**src/rtl/tuner_pkg.sv**
```systemverilog
// Shared constants for the tuner note display: note codes, tune status
// encoding, FSM states and active-low 7-segment glyphs (bit order g..a).
package tuner_pkg;

  typedef logic [6:0] seg_t;

  // Note codes, strings low to high; anything above NOTE_MAX means no note
  localparam logic [3:0] NOTE_E_LOW  = 4'd0;
  localparam logic [3:0] NOTE_A      = 4'd1;
  localparam logic [3:0] NOTE_D      = 4'd2;
  localparam logic [3:0] NOTE_G      = 4'd3;
  localparam logic [3:0] NOTE_B      = 4'd4;
  localparam logic [3:0] NOTE_E_HIGH = 4'd5;
  localparam logic [3:0] NOTE_MAX    = 4'd5;
  localparam logic [3:0] NOTE_NONE   = 4'hF;

  typedef enum logic [1:0] {
    TUNE_OK    = 2'b00,
    TUNE_FLAT  = 2'b01,
    TUNE_SHARP = 2'b10,
    TUNE_NOSIG = 2'b11
  } tune_e;

  typedef enum logic [1:0] {
    S_IDLE    = 2'd0,
    S_ACQUIRE = 2'd1,
    S_LOCKED  = 2'd2
  } state_e;

  // Note letter glyphs
  localparam seg_t SEG_E = 7'b0000110;
  localparam seg_t SEG_A = 7'b0001000;
  localparam seg_t SEG_D = 7'b0100001;
  localparam seg_t SEG_G = 7'b0000010;
  localparam seg_t SEG_B = 7'b0000011;

  // Tune direction glyphs
  localparam seg_t SEG_FLAT  = 7'b1000111;
  localparam seg_t SEG_SHARP = 7'b0001001;

  // String number glyphs
  localparam seg_t SEG_NUM_1 = 7'b1111001;
  localparam seg_t SEG_NUM_2 = 7'b0100100;
  localparam seg_t SEG_NUM_3 = 7'b0110000;
  localparam seg_t SEG_NUM_4 = 7'b0011001;
  localparam seg_t SEG_NUM_5 = 7'b0010010;
  localparam seg_t SEG_NUM_6 = 7'b0000010;

  localparam seg_t SEG_BLANK = 7'b1111111;
  localparam seg_t SEG_DASH  = 7'b0111111;

endpackage

```
**src/rtl/note_glyph_rom.sv**
```systemverilog
// Combinational lookup: note code -> note letter glyph and string number glyph.
// Codes outside 0..5 give a dash for the letter and blank for the number.
module note_glyph_rom
  import tuner_pkg::*;
(
  input  logic [3:0] code,
  output seg_t       note_glyph_c,
  output seg_t       string_glyph_c
);

  // Decode note code into both glyphs
  always_comb begin
    note_glyph_c   = SEG_DASH;
    string_glyph_c = SEG_BLANK;
    case (code)
      NOTE_E_LOW:  begin note_glyph_c = SEG_E; string_glyph_c = SEG_NUM_6; end
      NOTE_A:      begin note_glyph_c = SEG_A; string_glyph_c = SEG_NUM_5; end
      NOTE_D:      begin note_glyph_c = SEG_D; string_glyph_c = SEG_NUM_4; end
      NOTE_G:      begin note_glyph_c = SEG_G; string_glyph_c = SEG_NUM_3; end
      NOTE_B:      begin note_glyph_c = SEG_B; string_glyph_c = SEG_NUM_2; end
      NOTE_E_HIGH: begin note_glyph_c = SEG_E; string_glyph_c = SEG_NUM_1; end
      default:     begin note_glyph_c = SEG_DASH; string_glyph_c = SEG_BLANK; end
    endcase
  end

endmodule

```
**src/rtl/note_display_ctrl.sv**
```systemverilog
// Tuner note display controller: debounces incoming note samples, commits a
// note after STABLE_COUNT matching samples and drives registered 7-segment
// digits. Optional macro NOTE_BLINK_EN blinks the note digit while locked
// and out of tune.
module note_display_ctrl
  import tuner_pkg::*;
#(
  parameter int unsigned NUM_DIGITS   = 2,
  parameter int unsigned STABLE_COUNT = 4,
  parameter int unsigned BLINK_HALF   = 12_500_000
) (
  input  logic                    clk,
  input  logic                    resetn,
  input  logic                    note_valid,
  input  logic [3:0]              note_code,
  input  logic [1:0]              tune_err,
  output logic [7*NUM_DIGITS-1:0] hex_out,
  output logic [3:0]              shown_code,
  output logic                    locked
);

  localparam int unsigned CNT_W = $clog2(STABLE_COUNT + 1);
  localparam int unsigned HEX_W = 7 * NUM_DIGITS;
  localparam logic [CNT_W-1:0] CNT_MAX   = CNT_W'(STABLE_COUNT);
  localparam logic [HEX_W-1:0] HEX_RESET = {{(HEX_W-7){1'b1}}, SEG_DASH};

  // Elaboration-time parameter sanity checks
  if (NUM_DIGITS < 2 || NUM_DIGITS > 8) begin : g_bad_digits
    $error("NUM_DIGITS out of range 2..8");
  end
  if (STABLE_COUNT < 1 || STABLE_COUNT > 255) begin : g_bad_stable
    $error("STABLE_COUNT out of range 1..255");
  end
  if (BLINK_HALF < 1) begin : g_bad_blink
    $error("BLINK_HALF must be at least 1");
  end

  state_e           state_q, state_d;
  logic [CNT_W-1:0] count_q, count_d;
  logic [3:0]       cand_q, cand_d;
  logic [3:0]       shown_q, shown_d;
  tune_e            tune_q, tune_d;
  logic             locked_q;
  logic [HEX_W-1:0] hex_q, hex_d;
  logic             sample_ok;
  logic             blink_hide_c;
  seg_t             rom_note_c, rom_string_c, digit1_c;

  // State register and registered outputs
  always_ff @(posedge clk or negedge resetn) begin
    if (!resetn) begin
      state_q  <= S_IDLE;
      count_q  <= '0;
      cand_q   <= NOTE_NONE;
      shown_q  <= NOTE_NONE;
      tune_q   <= TUNE_OK;
      locked_q <= 1'b0;
      hex_q    <= HEX_RESET;
    end else begin
      state_q  <= state_d;
      count_q  <= count_d;
      cand_q   <= cand_d;
      shown_q  <= shown_d;
      tune_q   <= tune_d;
      locked_q <= (state_d == S_LOCKED);
      hex_q    <= hex_d;
    end
  end

  // Next-state: filtering, acquisition and commit
  always_comb begin
    state_d   = state_q;
    count_d   = count_q;
    cand_d    = cand_q;
    shown_d   = shown_q;
    tune_d    = tune_q;
    sample_ok = (note_code <= NOTE_MAX) && (tune_err != 2'(TUNE_NOSIG));
    if (note_valid) begin
      if (!sample_ok) begin
        state_d = S_IDLE;
        count_d = '0;
        cand_d  = NOTE_NONE;
        shown_d = NOTE_NONE;
      end else begin
        tune_d = tune_e'(tune_err);
        case (state_q)
          S_IDLE: begin
            state_d = S_ACQUIRE;
            cand_d  = note_code;
            count_d = CNT_W'(1);
          end
          S_ACQUIRE: begin
            if (note_code == cand_q) begin
              if (count_q < CNT_MAX) count_d = CNT_W'(count_q + 1'b1);
            end else begin
              cand_d  = note_code;
              count_d = CNT_W'(1);
            end
          end
          S_LOCKED: begin
            if (note_code != shown_q) begin
              state_d = S_ACQUIRE;
              cand_d  = note_code;
              count_d = CNT_W'(1);
            end
          end
          default: state_d = S_IDLE;
        endcase
        // Commit on the same edge the count reaches the threshold
        if (state_d == S_ACQUIRE && count_d >= CNT_MAX) begin
          state_d = S_LOCKED;
          shown_d = cand_d;
        end
      end
    end
  end

`ifdef NOTE_BLINK_EN
  localparam int unsigned BLINK_W = (BLINK_HALF > 1) ? $clog2(BLINK_HALF) : 1;
  localparam logic [BLINK_W-1:0] BLINK_LAST = BLINK_W'(BLINK_HALF - 1);

  logic [BLINK_W-1:0] blink_cnt_q, blink_cnt_d;
  logic               blink_hidden_q, blink_hidden_d;
  logic               commit_c;

  assign commit_c = (state_d == S_LOCKED) &&
                    ((state_q != S_LOCKED) || (shown_d != shown_q));

  // Blink counter and phase registers
  always_ff @(posedge clk or negedge resetn) begin
    if (!resetn) begin
      blink_cnt_q    <= '0;
      blink_hidden_q <= 1'b0;
    end else begin
      blink_cnt_q    <= blink_cnt_d;
      blink_hidden_q <= blink_hidden_d;
    end
  end

  // Free-running half-period counter, restarted visible on each commit
  always_comb begin
    blink_cnt_d    = BLINK_W'(blink_cnt_q + 1'b1);
    blink_hidden_d = blink_hidden_q;
    if (commit_c) begin
      blink_cnt_d    = '0;
      blink_hidden_d = 1'b0;
    end else if (blink_cnt_q == BLINK_LAST) begin
      blink_cnt_d    = '0;
      blink_hidden_d = ~blink_hidden_q;
    end
  end

  assign blink_hide_c = (state_d == S_LOCKED) && (tune_d != TUNE_OK) && blink_hidden_d;
`else
  assign blink_hide_c = 1'b0;
`endif

  note_glyph_rom u_rom (
    .code           (shown_d),
    .note_glyph_c   (rom_note_c),
    .string_glyph_c (rom_string_c)
  );

  // Digit assembly from next-cycle state so the display tracks the commit edge
  always_comb begin
    digit1_c = SEG_BLANK;
    if (shown_d != NOTE_NONE) begin
      if (tune_d == TUNE_FLAT)       digit1_c = SEG_FLAT;
      else if (tune_d == TUNE_SHARP) digit1_c = SEG_SHARP;
    end
    hex_d = '1;
    for (int i = 0; i < NUM_DIGITS; i++) begin
      if (i == 0)      hex_d[7*i +: 7] = blink_hide_c ? SEG_BLANK : rom_note_c;
      else if (i == 1) hex_d[7*i +: 7] = digit1_c;
      else if (i == 2) hex_d[7*i +: 7] = rom_string_c;
    end
  end

  assign hex_out    = hex_q;
  assign shown_code = shown_q;
  assign locked     = locked_q;

endmodule

```
**config.mk**
```make
export PLATFORM = ihp-sg13g2
export DESIGN_NAME = note_display_ctrl
export DESIGN_NICKNAME = d
export VERILOG_FILES = /design/src/rtl/tuner_pkg.sv /design/src/rtl/note_glyph_rom.sv /design/src/rtl/note_display_ctrl.sv
export SDC_FILE = /design/constraint.sdc
export NUM_CORES = 1
export LEC_CHECK = 0
export BUFFER_PORTS_ARGS = -buffer_cell sg13g2_buf_4
export CAP_MARGIN = 30
export CORE_MARGIN = 35
export CORE_UTILIZATION = 60
export CTS_BUF_LIST = sg13g2_buf_4
export DETAILED_ROUTE_END_ITERATION = 8
export PLACE_DENSITY = 0.9
export SYNTH_ARGS = -nofsm -noshare
export SYNTH_HDL_FRONTEND = slang
export SYNTH_SLANG_ARGS = --single-unit
```
**constraint.sdc**
```tcl
create_clock -name clk -period 2.8 [get_ports clk]
set_input_delay 0.42 -clock clk [delete_from_list [all_inputs] [get_ports clk]]
set_output_delay 0.42 -clock clk [all_outputs]
set_load 0.005 [all_outputs]
```
==> results <==
- The flow ran to the end, and the final reports show no timing, DRC or antenna violations.
- The worst pin sits at a relative slew slack of 80.1%.
- The sequential-to-total area share from yosys stat is roughly 52%.
- The congestion estimate from routability-driven global placement came to ~0.5.
- The count of yosys warnings during synthesis is 1.
- Setup repair after global routing left no endpoint under its margin.
- The cell area after synthesis is 0.00234 sq mm.
- Counting every net in the synthesized netlist gives approximately 150.
- In this run the worst path has a maximum fanout of 8.
- Post-CTS repair changed the size of 0 cells.
- dfrbpq_1 is the most common cell in the netlist.
- Combinational cells account for just under 7% of the total power.
- The max-fanout violation count came to 0.
- The count of clock tree sinks is 25.
- In this design, the critical path's most frequently occurring cell is a22oi_1.
- The final setup TNS is 0 ns.
- Entering global routing, the biggest net connects 9 pins.
- The via count of the first global-routing pass is slightly below 1000.
- The average cell area after synthesis is between 15 and 20 sq um.
- The clock tree buffer depth is 2.
- The max-capacitance violation count is 0.
- Summed over all nets, the half-perimeter wirelength after detailed placement is approximately 3900 um.
- In the global route stage, overall resource usage came out at under 10%.
- The number of antenna violations at the first check in global routing was 0.
- The final max-slew violation count was 0.
- The post-placement worst setup slack is 0.708 ns.
- In the final layout, the share of cells above drive strength 1 is 20.8%.
- The synthesized design contains 25 register bits.
- The hold violation total from the final report is 0.
- The starting utilization of the core area is between 60 and 70%.
- After layout, the worst path uses between 60% and 70% of the clock period.
- The static power due to leakage is around 0.066 uW.
- Counting instances in the post-synthesis netlist gives the leading cell types as dfrbpq_1, inv_1, nand2_1, o21ai_1.
- The wire length of the first global-routing pass is ~7000 um.
- The count of nets after finishing is between 150 and 200.
- The maximum clock frequency is approximately 530 MHz.
- The post-synthesis instance total is ~140.
- Summed over its instances, the top area cell type makes up a little over half of the synthesized netlist area.
- Sequential cells account for 71.9% of the total power.
- For this run, design rule violations remaining after detail routing come to 0.
- After detailed placement, the total cell area comes to approximately 0.0027 sq mm.
- The CTS tree is done.
- The finished cells cover ~0.0028 sq mm.
- The total overflow reported by the global router is 0.
- The commonest register cell after synthesis is dfrbpq_1.
- The netlist uses 33 different library cells.
- The floorplan step defined a die boundary enclosing roughly 0.018 sq mm.
- The data arrival time of the critical path is just under 2 ns.
- The count of nets left with antenna violations once routing finished came out at 0.
- The clock transition time at the flip-flop clock pins of the worst setup and hold paths is roughly 0.05 ns.
- Sorting the synthesized cells by area gives the leading types as dfrbpq_1, xnor2_1, inv_1, nand2_1, o21ai_1.
- The number of port buffers is 25.
- After detailed routing, the number of vias per cell comes to between 5 and 6.
- Grouping stages by cell kind, the critical path spends the most delay in compound AO/OA/AOI/OAI gates.
- The iteration count of the initial detailed-routing pass is 4.
- The critical path goes through buf_4 > a221oi_1 > nand2_2 > a22oi_1 > a22oi_1 > or4_1 > o21ai_1.
- The layout has 147 filler cells.
- The core box area is ~0.0035 sq mm.
- The number of buffer and inverter stages on the critical path is 1.
- In this run, CTS created clock tree buffers numbering 5.
- The repair_antennas step left the layout with diodes totalling 0.
- The cell at the slowest stage of the critical path is a221oi_1.
- The nature of the critical path endpoint is a flip-flop.
- At the pin with the least slew margin, the transition time is approximately 0.5 ns.
- The part of the total power dissipated in the clock network is a little over a fifth.
- The reported net switching power is 110 uW.
- Pin placement for this block handled 28 I/O pins.
- The final setup slack of the worst path is roughly 0.9 ns.
- The largest single stage delay on the critical path is approximately 0.44 ns.
- The cell internal power dissipation is just under 600 uW.
- The worst setup path is launched from an input pin.
- The H-tree generated during clock tree synthesis spans 2 levels.
- The number of endpoints failing setup at the final stage is 0.
- IR analysis of the VDD net gives a maximum drop of around 1.4 mV.
- Measured along the x axis, the die boundary spans about 130 um.
- For the finished layout, the period the worst path requires is roughly 1.9 ns.
- The detailed-route wire length per cell is ~27 um.
- The overall die height is 132 um.
- After floorplanning, the core was divided into 15 placement rows.
- After clock tree synthesis, the setup repair step added 0 buffers.
- The insertion delay of the later-clocked pin in the worst-skew pair is ~0.19 ns.
- Overall power consumption after layout is estimated at ~700 uW.
- For this design, the CTS-stage hold fixing added 0 buffers.
- STA puts the critical path data required time at approximately 2.9 ns.
- Summed over all layers, the routed wires come to 4610 um.
- The worst setup path is of the input pin to flip-flop kind.
- Across all layers, the routed design uses 1011 vias.
- The class of the most critical hold timing path is flip-flop to flip-flop.
- The area growth from synthesis to layout is 18.0%.
- The initial DRC count is 89.
- On the final layout, the worst clock skew is between 0.002 and 0.0025 ns.
- In this run the power density over the cells is about 250 mW/mm^2.
- The net switching share of the total power is 15.9%.
- The synthesized design spends more area on one cell type than any other, namely dfrbpq_1.
- The number of tap cells inserted is 0.
- The cell chosen for the clock root is buf_4.
==> cells by family (layout without fill, tap and decap cells) <==
family | count (synthesis) | after routing | share of synthesized area, %
multiplexers | 2 | 2 | 1.55
flip-flops | 25 | 25 | 52.4
buffers and inverters | 30 | 60 | 8.23
AND/OR/NAND/NOR | 44 | 44 | 17.7
XOR/XNOR | 10 | 10 | 6.21
other | 2 | 2 | 0.621
AO/OA/AOI/OAI | 30 | 30 | 13.3
==> sequential cells by signal, indices dropped and copies added (netlist names) <==
signal and flops:
cand_q 4, count_q 3, locked 1, shown_code 4, hex_out 9, state_q 2
tune_q 2
==> placed cells by master (no fill, tap or decap), types with 5 or more instances in the layout <==
cell type,instances
nand2_1,13
nand3_1,6
a21oi_1,9
inv_1,24
buf_1,5
xnor2_1,9
o21ai_1,10
dfrbpq_1,25
buf_4,30
==> final timing paths <==
path / slack (ns) / end / depth (start not counted) / start
min: 0.31 / cand_q[3] / 2 / cand_q[3]
min in group asynchronous: 0.42 / shown_code[0] / 1 / resetn
min reg2reg: 0.31 / cand_q[3] / 2 / cand_q[3]
max reg2reg: 1.26 / hex_out[0] / 7 / cand_q[3]
max: 0.90 / hex_out[2] / 7 / note_code[2]
max in group asynchronous: 1.86 / cand_q[2] / 3 / resetn
==> metal layers <==
metal	share of wire, %	vias up	track usage (%)	wire length, um
Metal1	-	541	-	-
Metal2	53	438	9.29	2450
Metal3	43	32	5.62	2000
Metal4	3.4	0	0	158
Metal5	0	-	0	0
==> power groups by stage <==
| stage | combinational, uW | sequential, uW | clock (uW) |
|---|---|---|---|
| after CTS | 47.5 | 500 | 149 |
| after floorplan | 28.2 | 505 | 0 |
| after detailed placement | 47.1 | 507 | 0 |
| after global routing | 52.5 | 500 | 162 |
| after global placement | 44.6 | 506 | 0 |
| final | 48.1 | 500 | 147 |
==> metrics by stage <==
stage          hold slack, ns  instances  utilization, %
3_3_place_gp            0.293        165            76.0
5_1_grt                 0.318        173            78.6
3_5_place_dp            0.289        165            76.0
2_1_floorplan           0.270        143               -
6_report                0.310        173            78.6
4_1_cts                 0.305        173            78.6
==> cell type report <==
type / instances / area (sq um) / share of cell area, %
sequential: 25 / 1220 / 44.4
multi-input combinational: 86 / 905 / 32.8
timing repair buffer: 30 / 399 / 14.5
inverter: 22 / 125 / 4.54
clock buffer: 5 / 72.6 / 2.63
clock inverter: 3 / 16.3 / 0.592
tie: 2 / 14.5 / 0.526
==> worst min-delay path, delay by kind of cell, from the launching register on <==
| family | cells | cell delay [ns] |
|---|---|---|
| compound gates | 2 | 0.08 |
| flops | 1 | 0.20 |
No activity file was read; power rests on OpenSTA's default activity.
